[src/rtl/writeback_stage_if.sv]
// MEM/WB payload type plus the writeback-stage port bundle.
// master = memory-stage / data-memory side, slave = writeback_stage.
package writeback_pkg;
    localparam int WB_PHYS_REG_BITS = 6;
    localparam logic [6:0] OP_LOAD = 7'b0000011;

    typedef struct packed {
        logic                        valid;
        logic [31:0]                 pc;
        logic [6:0]                  opcode;
        logic [2:0]                  funct3;
        logic [4:0]                  dest_arch;
        logic [WB_PHYS_REG_BITS-1:0] dest_phys_new;
        logic [WB_PHYS_REG_BITS-1:0] dest_phys_old;
        logic                        regf_we;
        logic [1:0]                  regfilemux_sel;
        logic [31:0]                 alu_out;
        logic                        br_en;
        logic [31:0]                 u_imm;
        logic [31:0]                 dmem_addr;
        logic [3:0]                  dmem_rmask;
        logic [3:0]                  dmem_wmask;
    } mem_wb_stage_reg_t;
endpackage

interface writeback_stage_if;
    import writeback_pkg::*;

    mem_wb_stage_reg_t             mem_wb;
    logic [31:0]                   dmem_rdata;
    logic                          dmem_resp;
    mem_wb_stage_reg_t             mem_wb_now;
    logic                          freeze_stall;
    logic                          rd_we;
    logic [WB_PHYS_REG_BITS-1:0]   rd_phys;
    logic [31:0]                   rd_v;
    logic                          commit_valid;
    logic [WB_PHYS_REG_BITS-1:0]   free_phys;
    logic                          free_valid;
    logic [63:0]                   commit_order;
    logic                          dmem_timeout;

    modport master (
        output mem_wb, dmem_rdata, dmem_resp,
        input  mem_wb_now, freeze_stall, rd_we, rd_phys, rd_v, commit_valid,
               free_phys, free_valid, commit_order, dmem_timeout
    );

    modport slave (
        input  mem_wb, dmem_rdata, dmem_resp,
        output mem_wb_now, freeze_stall, rd_we, rd_phys, rd_v, commit_valid,
               free_phys, free_valid, commit_order, dmem_timeout
    );
endinterface

[src/rtl/writeback_stage.sv]
// RV32I writeback stage: holds MEM/WB, freezes on outstanding dmem access, retires.
// Optional DMEM_TIMEOUT_EN builds a sticky watchdog on dmem_timeout.
//
// state | meaning
// IDLE  | no data-memory request outstanding for mem_wb_now
// WAIT  | mem_wb_now is a memop whose dmem response has not arrived
module writeback_stage
    import writeback_pkg::*;
#(
    parameter int PHYS_REG_BITS  = WB_PHYS_REG_BITS,
    parameter int TIMEOUT_CYCLES = 1024
) (
    input logic              clk,
    input logic              rst,
    writeback_stage_if.slave wb
);
    typedef enum logic {IDLE, WAIT} state_t;

    state_t            state, state_next;
    mem_wb_stage_reg_t mem_wb_q;
    logic [63:0]       commit_count;
    logic              freeze, commit, write_rd;
    logic [7:0]        ld_byte;
    logic [15:0]       ld_half;
    logic [31:0]       load_v, reg_v, rd_v_c;

    function automatic logic is_memop(mem_wb_stage_reg_t p);
        return p.valid && ((p.dmem_rmask | p.dmem_wmask) != 4'b0000);
    endfunction

    always_ff @(posedge clk) begin
        if (!rst) begin
            state        <= IDLE;
            mem_wb_q     <= '0;
            commit_count <= '0;
        end else begin
            state <= state_next;
            if (!freeze) begin
                mem_wb_q <= wb.mem_wb;
            end
            if (commit) begin
                commit_count <= commit_count + 64'd1;
            end
        end
    end

    // The response cycle already accepts the next payload, so back-to-back memops stay in WAIT.
    always_comb begin
        state_next = state;
        if (!freeze) begin
            state_next = is_memop(wb.mem_wb) ? WAIT : IDLE;
        end
    end

    always_comb begin
        freeze   = (state == WAIT) && !wb.dmem_resp;
        commit   = mem_wb_q.valid && !freeze;
        write_rd = commit && mem_wb_q.regf_we && (mem_wb_q.dest_arch != 5'd0);
    end

    // Load data is consumed straight off the bus in the response cycle; nothing is latched.
    always_comb begin
        ld_byte = wb.dmem_rdata[{mem_wb_q.dmem_addr[1:0], 3'b000} +: 8];
        ld_half = wb.dmem_rdata[{mem_wb_q.dmem_addr[1], 4'b0000} +: 16];
        case (mem_wb_q.funct3)
            3'b000:  load_v = {{24{ld_byte[7]}}, ld_byte};
            3'b100:  load_v = {24'h000000, ld_byte};
            3'b001:  load_v = {{16{ld_half[15]}}, ld_half};
            3'b101:  load_v = {16'h0000, ld_half};
            default: load_v = wb.dmem_rdata;
        endcase
        case (mem_wb_q.regfilemux_sel)
            2'd0:    reg_v = mem_wb_q.alu_out;
            2'd1:    reg_v = {31'd0, mem_wb_q.br_en};
            2'd2:    reg_v = mem_wb_q.u_imm;
            default: reg_v = mem_wb_q.pc + 32'd4;
        endcase
        rd_v_c = (mem_wb_q.opcode == OP_LOAD) ? load_v : reg_v;
    end

    assign wb.mem_wb_now   = mem_wb_q;
    assign wb.freeze_stall = freeze;
    assign wb.rd_we        = write_rd;
    assign wb.rd_phys      = mem_wb_q.dest_phys_new[PHYS_REG_BITS-1:0];
    assign wb.rd_v         = rd_v_c;
    assign wb.commit_valid = commit;
    assign wb.free_phys    = mem_wb_q.dest_phys_old[PHYS_REG_BITS-1:0];
    assign wb.free_valid   = write_rd;
    assign wb.commit_order = commit_count;

`ifdef DMEM_TIMEOUT_EN
    localparam logic [31:0] TIMEOUT_LIMIT = 32'(TIMEOUT_CYCLES);

    logic [31:0] wait_count;
    logic        timeout_q;

    always_ff @(posedge clk) begin
        if (!rst) begin
            wait_count <= '0;
            timeout_q  <= 1'b0;
        end else if (!freeze && state_next == WAIT) begin
            wait_count <= '0;
        end else if (freeze) begin
            wait_count <= wait_count + 32'd1;
            if (wait_count + 32'd1 == TIMEOUT_LIMIT) begin
                timeout_q <= 1'b1;
            end
        end
    end

    assign wb.dmem_timeout = timeout_q;
`else
    // Watchdog not built; the limit parameter is kept so both builds share one interface.
    if (TIMEOUT_CYCLES >= 0) begin : g_no_watchdog
        assign wb.dmem_timeout = 1'b0;
    end
`endif
endmodule

[src/flat_wrapper.sv]
// flat-port wrapper written by rule: the top's interface ports become plain ports
module writeback_stage_flat import writeback_pkg::*;
#(
    parameter int PHYS_REG_BITS  = WB_PHYS_REG_BITS,
    parameter int TIMEOUT_CYCLES = 1024
)
  (clk, rst, wb_mem_wb, wb_dmem_rdata, wb_dmem_resp, wb_mem_wb_now, wb_freeze_stall, wb_rd_we, wb_rd_phys, wb_rd_v, wb_commit_valid, wb_free_phys, wb_free_valid, wb_commit_order, wb_dmem_timeout);
  writeback_stage_if wb_i ();
  input logic clk;
  input logic rst;
  input wire logic [$bits(wb_i.mem_wb)-1:0] wb_mem_wb;
  input wire logic [$bits(wb_i.dmem_rdata)-1:0] wb_dmem_rdata;
  input wire logic [$bits(wb_i.dmem_resp)-1:0] wb_dmem_resp;
  output wire logic [$bits(wb_i.mem_wb_now)-1:0] wb_mem_wb_now;
  output wire logic [$bits(wb_i.freeze_stall)-1:0] wb_freeze_stall;
  output wire logic [$bits(wb_i.rd_we)-1:0] wb_rd_we;
  output wire logic [$bits(wb_i.rd_phys)-1:0] wb_rd_phys;
  output wire logic [$bits(wb_i.rd_v)-1:0] wb_rd_v;
  output wire logic [$bits(wb_i.commit_valid)-1:0] wb_commit_valid;
  output wire logic [$bits(wb_i.free_phys)-1:0] wb_free_phys;
  output wire logic [$bits(wb_i.free_valid)-1:0] wb_free_valid;
  output wire logic [$bits(wb_i.commit_order)-1:0] wb_commit_order;
  output wire logic [$bits(wb_i.dmem_timeout)-1:0] wb_dmem_timeout;
  assign wb_i.mem_wb = wb_mem_wb;
  assign wb_i.dmem_rdata = wb_dmem_rdata;
  assign wb_i.dmem_resp = wb_dmem_resp;
  assign wb_mem_wb_now = wb_i.mem_wb_now;
  assign wb_freeze_stall = wb_i.freeze_stall;
  assign wb_rd_we = wb_i.rd_we;
  assign wb_rd_phys = wb_i.rd_phys;
  assign wb_rd_v = wb_i.rd_v;
  assign wb_commit_valid = wb_i.commit_valid;
  assign wb_free_phys = wb_i.free_phys;
  assign wb_free_valid = wb_i.free_valid;
  assign wb_commit_order = wb_i.commit_order;
  assign wb_dmem_timeout = wb_i.dmem_timeout;
  writeback_stage #(.PHYS_REG_BITS(PHYS_REG_BITS), .TIMEOUT_CYCLES(TIMEOUT_CYCLES)) u_core (.clk(clk), .rst(rst), .wb(wb_i));
endmodule
[config.mk]
export PLATFORM = asap7
export DESIGN_NAME = writeback_stage_flat
export DESIGN_NICKNAME = d
export VERILOG_FILES = /design/src/rtl/writeback_stage_if.sv /design/src/rtl/writeback_stage.sv /design/src/flat_wrapper.sv
export SDC_FILE = /design/constraint.sdc
export NUM_CORES = 1
export LEC_CHECK = 0
export BUFFER_PORTS_ARGS = -buffer_cell BUFx2_ASAP7_75t_R
export CAP_MARGIN = 20
export CORE_MARGIN = 1
export CORE_UTILIZATION = 50
export CORNER = TC
export DETAILED_ROUTE_END_ITERATION = 8
export PLACE_DENSITY = 0.79
export RECOVER_POWER = 50
export SLEW_MARGIN = 20
export SYNTH_ARGS = -nofsm -noshare
export SYNTH_HDL_FRONTEND = slang
export SYNTH_SLANG_ARGS = --single-unit
[constraint.sdc]
# times in ps, capacitances in fF
create_clock -name clk -period 620 [get_ports clk]
set_clock_uncertainty 10 [all_clocks]
set_input_delay 31 -clock clk [delete_from_list [all_inputs] [get_ports clk]]
set_output_delay 31 -clock clk [all_outputs]
set_load 2 [all_outputs]
[After elaboration in Yosys (flattened, before gate mapping)]
Index checks and enable logic that the tools add are counted.
Operators by class
  add/sub/neg operators: 2
  eq/ne operators: 6
  shift-type cells: 2
  muxes and demuxes: 4
  bitwise gates (word level): 1
  reductions and logical operators: 11
Operators with widths (count)
  $pmux 32 s4: 1
  $pmux 32 s3: 1
  $add 64x1->64 const B: 1
  $add 32x3->32 const B: 1
  $mux 32: 1
  $shiftx 32x6->16: 1
  $shiftx 32x6->8: 1
  $eq 7x2->1 const B: 1
  $eq 3x3->1 const B: 2
  $logic_and 1x1->1: 5
  $reduce_bool 5->1: 1
  $or 4x4->4: 1
  $reduce_bool 4->1: 1
  $eq 3x1->1 const B: 1
  $logic_not 3->1: 1
  $eq 2x1->1 const B: 1
  $eq 2x2->1 const B: 1
  $logic_not 1->1: 2
  $logic_not 2->1: 1
  $mux 1: 1
Storage, ports and cells
  register bits: 233
  bits of input ports: 203
  output and inout bits: 281
  logic and storage cells: 43

[Depth between registers and ports, before layout]
Gate-level depths: netlist of run 1.
  depth in word-level cells: 6
  gate-level depth with buffers: 8
  mapped depth without buffers: 5

[Worst setup path after synthesis of run 1]
Ideal clock, no wire load.
  path kind: reg2out
  start point: register u_core.mem_wb_q, in the netlist u_core.wb.mem_wb_now[143]
  end point: output wb_rd_v[27]
  data arrival time: 290.8 ps
  data required time: 579.0 ps
  setup slack: 288.2 ps
  stages on the path, launching flop included: 9
  path buffers: 3
  cells stage by stage: DFFHQNx1 > BUFx2 > OR4x1 > OR4x1 > BUFx3 > BUFx2 > OAI21x1 > AND3x1 > OA22x2
On the way
  longest elaborated chain between the ends: 3
RTL lines
  start: declaration: RTL line writeback_stage.sv:20  | mem_wb_stage_reg_t mem_wb_q;
  start signal: assignment: RTL line writeback_stage.sv:39  | mem_wb_q <= wb.mem_wb;
  $add 32x3->32: RTL line writeback_stage.sv:76  | default: reg_v = mem_wb_q.pc + 32'd4;
  $pmux 32 s3: RTL line writeback_stage.sv:72  | case (mem_wb_q.regfilemux_sel)
  $mux 32: RTL line writeback_stage.sv:78  | rd_v_c = (mem_wb_q.opcode == OP_LOAD) ? load_v : reg_v;
  end: declaration: RTL line flat_wrapper.sv:18  | output wire logic [$bits(wb_i.rd_v)-1:0] wb_rd_v;
Every way passes these cells.

[Worst setup path after layout of run 1]
  start point: register u_core.mem_wb_q, in the netlist u_core.wb.mem_wb_now[106]
  end point: output wb_rd_v[28]
On the way
  longest elaborated chain between the ends: 3
  elaborated cells on any way between the ends: 5
  classes of those cells: 2 x eq/ne; 2 x mux; 1 x reduce/logical
RTL lines (RTL line)
  $eq 2x2->1, or another cell as far along: writeback_stage.sv:72
  $pmux 32 s3 *: writeback_stage.sv:72
  $mux 32 *: writeback_stage.sv:78
Mark *: on every way between the ends. The rest lies on a longest branch, timed or not.

==> out/results.tsv, run 1 <==
metric	value	unit
# diodes	0	
async set-reset flop share out of synthesis	0	%
fmax	1710	MHz
syn nets	1770	
Clock Pin Slew Worst Setup and Hold Paths	18	ps
Slew Limit Fails	0	
Die Y	21.4	um
# DRC	0	
crit path max fanout	42	
Max Cap Viol	0	
Clock Latency Late Sink	108	ps
Final setup viols	0	
CP Launch Type	flip-flop	
HPWL Detailed	4500	um
CTS tree	done	
leakage	253	nW
Least-Margin Pin Slew	258	ps
Tcrit/Tclk final	94.1	%
required time worst endpoint	579	ps
library cells used by synthesis	36	
Most used DFF post-synth	DFFHQNx1	
placed cells	2069	
Post-Syn Instances	1567	
CP endpoint kind	primary output	
M4 Wirelength	1330	um
status	finished, final reports clean	
Die ar.	458	um^2
P&R area growth vs syn	46.3	%
GR peak layer	M2	
mapped cell area	188	um^2
DRT Pass-1 Iters	4	
Final Instance Count excl. Fillers	2789	
Placer Congestion	0.643	
slowest cell delay on critical path	138	ps
WL final	7780	um
Critical Path Slowest Stage Cell	NOR2x1	
synthesized area per cell	0.120	um^2
first-pass GRT wire length	9790	um
Syn. warnings	1	
cts repair resizes	0	
VDD IR max	0.00188	V
DRT M2 WL	2120	um
M3 usage	33.8	%
IO Port Bufs	482	
via count	21497	
row cnt	71	
RSZ-0062 raised after global routing	false	
Worst Path Class, Setup	flip-flop to primary output	
vias in the first global route	17618	
CORE AREA	371	um^2
sequential element share of the synthesized area	36.1	%
die width	21.4	um
post-route ant nets	0	
Starting Density	50.8	%
H-tree levels	1	
Synth Register Bits	233	
M3 wire length	3710	um
final hold vios	0	
pwr dens	4210	mW/mm^2
relative slew slack	19.3	%
clock sinks	233	
share of cells above drive strength 1	59.5	%
setup TNS	0	ps
Routed wire per std cell	2.79	um
I/O Pins	484	
Final Critical Period	583	ps
CTS root buf	BUFx4	
critical path cell sequence	NOR2x1 > OA211x2 > OA22x2 > BUFx2	
worst hold path type	input pin to flip-flop	
M2 Usage GRT	34.2	%
DR iter-0 viols	535	
cts bufs inserted	29	
Total Power	1.16	mW
GRT Total Usage	16.9	%
Final #Nets	2837	
vias per inst	7.71	
Longest Clk Path Bufs	3	
largest net degree at the start of global routing	186	
Remaining Overflow, GRT	0	
Critical Path AT	542	ps
grt M4 use	8.03	%
metrics by stage:
step,hold WS (ps),setup slack [ps],area [um^2],util [%]
6_report,7.42,36.6,276,74.4
3_5_place_dp,51.8,167,219,59.1
2_1_floorplan,40.4,288,188,-
5_1_grt,0.768,26.8,276,74.4
3_3_place_gp,51.5,167,219,59.1
4_1_cts,-54.7,52.9,256,69.1
power by group:
part	switching, mW	internal, mW
Clock	0.175	0.193
Combinational	0.130	0.162
Sequential	0.0320	0.468
Total	0.337	0.823
area by class of cell:
cell class	count	area (um^2)
multi-input combinational	967	100
clock inverter	2	0.146
inverter	236	10.3
timing repair buffer	1166	86.3
sequential	233	68.0
tie	1	0.0437
fill	1463	95.0
clock buffer	42	6.37
tap	142	4.14
cells by family after synthesis:
kind of cell / synth area share, %
other: 0.0232
xor gates and xnor gates: 2.38
and+or+nand+nor: 28.0
AOI/OAI and AO/OA: 22.9
buffers and inverters: 10.6
DFF: 36.1
cell usage after synthesis (4+ instances only):
master,instances,area [um^2]
NOR2x1,55,4.81
NOR3x1,12,1.92
OR4x1,64,6.53
OAI21x1,28,3.27
OA22x2,17,2.48
AO221x1,11,1.60
AND2x2,63,5.51
INVx1,236,10.3
AND3x1,45,3.94
OA211x2,185,21.6
XNOR2x2,28,4.49
OR3x1,65,5.69
BUFx2,123,8.97
OR2x2,31,2.71
NAND2x1,185,16.2
AND4x1,8,0.816
AND5x1,11,1.28
OA21x2,23,2.35
OA31x2,6,1.31
BUFx3,5,0.437
DFFHQNx1,233,67.9
AO22x1,8,1.05
OR5x1,23,2.68
AO21x1,74,6.47
OA33x2,4,0.583
AOI21x1,6,0.700
sequential cells by signal, summed over array words and instances (netlist names):
name	flops
u_core.state	1
u_core.wb.free_phys	6
u_core.wb.rd_phys	6
u_core.wb.commit_order	64
u_core.wb.mem_wb_now	156
path summary, 6_finish.rpt:
path / endpoint / cells past startpoint / slack, ps / start
worst max-delay path: wb_rd_v[28] / 4 / 37 / u_core.wb.mem_wb_now[106]
worst min-delay path: u_core.wb.mem_wb_now[41] / 5 / 7 / wb_mem_wb[41]
worst max register to register: u_core.wb.mem_wb_now[59] / 7 / 106 / u_core.state
worst min register to register: u_core.wb.commit_order[3] / 2 / 63 / u_core.wb.commit_order[3]
critical path, delay by kind of cell (launching register included):
| kind | cells | cell delay (ps) |
|---|---|---|
| buffers and inverters | 1 | 23 |
| AND/OR/NAND/NOR | 1 | 138 |
| AO/OA/AOI/OAI | 2 | 123 |
| flip-flops | 1 | 136 |
placed cells by master, fill, tap and decap left out, types with 2 or more instances in the layout:
cell / synthesis / layout
OA22x2: 17 / 17
NOR3x1: 12 / 12
OA21x2: 23 / 23
OA31x2: 6 / 6
AND3x1: 45 / 45
OAI21x1: 28 / 28
AO221x1: 11 / 11
AOI21x1: 6 / 6
INVx3: 0 / 2
BUFx4f: 0 / 4
BUFx4: 0 / 4
BUFx8: 0 / 26
DFFHQNx1: 233 / 232
OR3x1: 65 / 65
NOR2x1: 55 / 55
INVx1: 236 / 236
OA33x2: 4 / 4
AO22x1: 8 / 8
OA211x2: 185 / 185
BUFx2: 123 / 1162
NAND2x1: 185 / 185
NAND3x1: 3 / 3
OR5x1: 23 / 23
BUFx24: 0 / 3
BUFx3: 5 / 5
OAI22x1: 2 / 2
BUFx10: 0 / 3
AO32x1: 3 / 3
OR2x2: 31 / 31
AO31x2: 3 / 3
AO21x1: 74 / 74
XNOR2x2: 28 / 28
AND2x2: 63 / 63
AND5x1: 11 / 11
OR4x1: 64 / 64
AND4x1: 8 / 8
what timing repair did:
item                      in CTS  in global routing
hold buffers                 423                250
hold endpoints to repair     183                182
setup buffers                  0                  0
layer usage:
layer  share of wire, %  vias to the layer above
M3                   48                     2595
M1                    -                     7485
M7                 0.22                        -
M2                   27                    10797
M6                 0.28                        8
M4                   17                      592
M5                  7.5                       20
(Power assumes the default switching activity.)
==> run 2: changes to the inputs <==
--- a/config.mk
+++ b/config.mk
@@ -7,11 +7,13 @@
 export LEC_CHECK = 0
 export BUFFER_PORTS_ARGS = -buffer_cell BUFx2_ASAP7_75t_R
 export CAP_MARGIN = 20
+export CELL_PAD_IN_SITES_DETAIL_PLACEMENT = 0
+export CELL_PAD_IN_SITES_GLOBAL_PLACEMENT = 2
 export CORE_MARGIN = 1
-export CORE_UTILIZATION = 50
+export CORE_UTILIZATION = 34
 export CORNER = TC
 export DETAILED_ROUTE_END_ITERATION = 8
-export PLACE_DENSITY = 0.79
+export PLACE_DENSITY_LB_ADDON = 0.1
 export RECOVER_POWER = 50
 export SLEW_MARGIN = 20
 export SYNTH_ARGS = -nofsm -noshare
==> out/results.tsv, run 2 (synthesized netlist as in run 1, its figures left out) <==
metric	value	unit
vias per inst	7.15	
# DRC	0	
Final #Nets	2639	
commonest non-fill, non-tap cell in the layout	BUFx2	
Least-Margin Pin Slew	342	ps
CP Launch Type	flip-flop	
Critical Path AT	638	ps
Routed wire per std cell	2.61	um
CORE AREA	545	um^2
clock power share	33.0	%
Seq pwr share	43.7	%
worst setup path endpoint	u_core.wb.mem_wb_now[59]	
HPWL Detailed	5110	um
Placer Congestion	0.605	
cell count of the worst reg-to-reg path	7	
WL final	6830	um
die width	25.5	um
CP endpoint kind	flip-flop	
post-route ant nets	0	
post-layout util	48.1	%
area of the multi-input gates	100	um^2
VDD IR max	0.00204	V
failing checks	slew limit	
worst hold path type	input pin to flip-flop	
hold path depth	4	
Final setup viols	0	
clock sinks	233	
max reg flops	156	
P&R area growth vs syn	39.4	%
pwr dens	4310	mW/mm^2
Max Cap Viol	0	
Starting Density	34.5	%
via count	18706	
FF-to-FF setup slack	51	ps
# diodes	0	
DR iter-0 viols	346	
Clock Pin Slew Worst Setup and Hold Paths	16	ps
RSZ-0062 raised after global routing	false	
Clock Latency Late Sink	87	ps
share of cells above drive strength 1	56.2	%
relative slew slack	-6.72	%
row cnt	86	
Worst Path Class, Setup	flip-flop to flip-flop	
fmax	1760	MHz
Remaining Overflow, GRT	0	
first-pass GRT wire length	9710	um
setup TNS	0	ps
CTS root buf	BUFx8	
GRT Total Usage	12.1	%
H-tree levels	1	
required time worst endpoint	689	ps
R2R Path End	u_core.wb.mem_wb_now[59]	
IO Port Bufs	482	
largest net degree at the start of global routing	157	
CTS tree	done	
start point of the critical path	u_core.state	
vias in the first global route	16675	
P_sw	316	uW
leakage	239	nW
Tcrit/Tclk final	91.8	%
Longest Clk Path Bufs	3	
Sw Share	28.0	%
cts bufs inserted	16	
Slew Limit Fails	43	
register area	68.0	um^2
I/O Pins	484	
R2R Path Start	u_core.state	
DRT Pass-1 Iters	4	
final hold vios	0	
status	finished, violations left	
Logic pwr share	23.3	%
crit path max fanout	68	
internal power	815	uW
fillers	3098	
commonest non-fill, non-tap cells in the layout	BUFx2 (977), INVx1 (236), DFFHQNx1 (232)	
Die Y	25.5	um
Die ar.	652	um^2
Final Critical Period	569	ps
## run 2: layout make-up
type | count | share of cell area [%]
tap | 172 | 1.91
clock buffer | 24 | 2.24
inverter | 236 | 3.93
clock inverter | 4 | 0.311
sequential | 233 | 25.9
timing repair buffer | 981 | 27.5
multi-input combinational | 967 | 38.2
tie | 1 | 0.0167
## run 2: worst min path at each step
| stage | start | endpoint | slack [ps] |
|---|---|---|---|
| 2_1_floorplan | wb_mem_wb[108] | u_core.wb.free_phys[0] | 40 |
| 3_3_place_gp | wb_mem_wb[106] | u_core.wb.mem_wb_now[106] | 52 |
| 3_5_place_dp | wb_mem_wb[106] | u_core.wb.mem_wb_now[106] | 52 |
| 4_1_cts | wb_mem_wb[103] | u_core.wb.mem_wb_now[103] | -35 |
| 5_1_grt | wb_mem_wb[8] | u_core.wb.mem_wb_now[8] | 0.2 |
| 6_report | wb_mem_wb[141] | u_core.wb.mem_wb_now[141] | 3 |
## run 2: power groups by stage
stage	registers (mW)	clock network [mW]	logic, mW
global route	0.495	0.393	0.274
finish	0.494	0.374	0.263
detailed placement	0.508	0	0.203
CTS	0.495	0.379	0.254
floorplan	0.502	0	0.132
global placement	0.508	0	0.204
## run 2: what timing repair did
| action | 4_1_cts | 5_1_grt |
|---|---|---|
| hold buffers | 427 | 62 |
| setup buffers | 0 | 0 |
| gates resized for setup | 0 | 0 |
| endpoints found under the setup margin | 0 | 0 |
| endpoints found under the hold margin | 169 | 36 |
## run 2: metrics by stage
step	instances	worst slack [ps]	power, mW	instance area (um^2)	hold WS [ps]
2_1_floorplan	1567	288	0.634	188	40.4
3_3_place_gp	2099	179	0.711	220	51.6
3_5_place_dp	2099	175	0.711	220	52.0
4_1_cts	2554	80.7	1.13	258	-35.3
5_1_grt	2618	39.2	1.16	263	0.184
6_report	2618	50.9	1.13	263	3.23
## run 2: routing by layer
metal | up-vias | global-route usage, % | wire, um
M6 | 0 | 0 | 0
M5 | 2 | 3.74 | 317
M2 | 9978 | 27.5 | 2650
M4 | 294 | 5.93 | 892
M7 | - | 0 | 0
M1 | 7086 | - | -
M3 | 1346 | 22.2 | 2970
## run 2: worst max-delay path, stage by stage, from the launching register on
cell and delay (ps):
DFFHQNx1 52, NOR2x1 16, BUFx2 105, BUFx2 142, BUFx24 75, NAND2x1 20
OA211x2 42, BUFx2 21
==> run 3: changes to the inputs <==
--- a/config.mk
+++ b/config.mk
@@ -10,7 +10,7 @@
 export CELL_PAD_IN_SITES_DETAIL_PLACEMENT = 0
 export CELL_PAD_IN_SITES_GLOBAL_PLACEMENT = 2
 export CORE_MARGIN = 1
-export CORE_UTILIZATION = 34
+export CORE_UTILIZATION = 32
 export CORNER = TC
 export DETAILED_ROUTE_END_ITERATION = 8
 export PLACE_DENSITY_LB_ADDON = 0.1
==> constraint.sdc (replaced) <==
# times in ps, capacitances in fF
create_clock -name clk -period 600 [get_ports clk]
set_clock_uncertainty 10 [all_clocks]
set_input_delay 30 -clock clk [delete_from_list [all_inputs] [get_ports clk]]
set_output_delay 30 -clock clk [all_outputs]
set_load 2 [all_outputs]
==> out/results.tsv, run 3 (synthesized netlist as in run 1, its figures left out) <==
metric	value	unit
status	finished, final reports clean	
Placer Congestion	0.613	
clock power share	33.7	%
Clock Latency Late Sink	86	ps
Remaining Overflow, GRT	0	
Total Power	1.18	mW
WL final	6950	um
Tcrit/Tclk final	89.8	%
Final Critical Period	539	ps
VDD IR max	0.00174	V
Final Instance Area	264	um^2
Clock Pin Slew Worst Setup and Hold Paths	16	ps
die width	26.3	um
Least-Margin Pin Slew	239	ps
Critical Path AT	499	ps
final hold vios	0	
crit path max fanout	20	
Seq pwr share	43.3	%
GRT Total Usage	11.6	%
relative slew slack	25.2	%
area post-placement	220	um^2
Worst Path Class, Setup	flip-flop to primary output	
setup TNS	0	ps
vias in the first global route	16768	
Final #Nets	2653	
fin worst setup slack	61.2	ps
CTS Hold Bufs	429	
Logic pwr share	22.9	%
# Post-CTS Setup Buffers	0	
Sw Share	27.8	%
DRT M2 WL	2760	um
largest net degree at the start of global routing	181	
Die ar.	690	um^2
first-pass GRT wire length	10000	um
worst slack at placement	157	ps
Longest Clk Path Bufs	3	
IO Port Bufs	482	
DRT Pass-1 Iters	4	
required time worst endpoint	560	ps
CTS tree	done	
# DRC	0	
HPWL Detailed	5260	um
via count	18486	
Slew Limit Fails	0	
Starting Density	32.4	%
H-tree levels	1	
CORE AREA	581	um^2
CP Launch Type	flip-flop	
commonest non-fill, non-tap cells in the layout	BUFx2 (985), INVx1 (236), DFFHQNx1 (232)	
CTS root buf	BUFx8	
internal power	854	uW
Die Y	26.3	um
row cnt	89	
M4 Wirelength	822	um
Max Cap Viol	0	
CP endpoint kind	primary output	
cts repair resizes	0	
cts bufs inserted	16	
M3 wire length	3070	um
leakage	241	nW
RSZ-0062 raised after global routing	false	
share of cells above drive strength 1	56.4	%
P_sw	330	uW
I/O Pins	484	
max reg flops	156	
Routed wire per std cell	2.63	um
worst hold path type	input pin to flip-flop	
P&R area growth vs syn	40.1	%
# diodes	0	
pwr dens	4490	mW/mm^2
post-route ant nets	0	
commonest non-fill, non-tap cell in the layout	BUFx2	
fmax	1860	MHz
Final setup viols	0	
DR iter-0 viols	435	
clock sinks	233	
vias per inst	7.01	
[run 3: worst max-delay path, cell delays in order, from the launching register on]
cell      delay [ps]
DFFHQNx1          67
OR5x1             83
OR4x1            106
OR4x1             58
OA211x2           39
OA22x2            29
BUFx2             22
[run 3: final cells by class]
cell class	count	area [um^2]
fill	3292	318
multi-input combinational	967	100
timing repair buffer	995	73.5
sequential	233	68.0
inverter	236	10.3
clock buffer	24	6.20
tap	178	5.19
clock inverter	3	0.277
tie	1	0.0437
[run 3: metal layers]
metal	vias up	GRT usage, %	share of wire (%)
M7	-	0	0
M6	0	0	0
M5	2	3.14	4.1
M4	271	5.61	12
M3	1221	21.6	44
M2	9879	26.4	40
M1	7113	-	-
[run 3: power groups by stage]
stage                     sequential, mW  combinational [mW]  clock (mW)
after floorplan                    0.519               0.137           0
after global placement             0.526               0.210           0
after detailed placement           0.527               0.209           0
after CTS                          0.513               0.262       0.404
after global routing               0.514               0.284       0.416
final                              0.513               0.272       0.399
[run 3: worst paths after layout]
kind	slack [ps]	depth (start not counted)	end	start
min reg2reg	60	2	u_core.wb.commit_order[3]	u_core.wb.commit_order[3]
min	2	4	u_core.wb.mem_wb_now[143]	wb_mem_wb[143]
max reg2reg	143	8	u_core.wb.rd_phys[3]	u_core.state
max	61	6	wb_rd_v[28]	u_core.wb.mem_wb_now[141]
[run 3: per-stage QoR]
| stage | cells | hold slack [ps] | utilization [%] |
|---|---|---|---|
| 4_1_cts | 2563 | -36.8 | 44.3 |
| 3_5_place_dp | 2107 | 51.7 | 37.9 |
| 5_1_grt | 2637 | 0.149 | 45.4 |
| 6_report | 2637 | 2.44 | 45.4 |
| 2_1_floorplan | 1567 | 39.4 | - |
| 3_3_place_gp | 2107 | 52.0 | 37.9 |
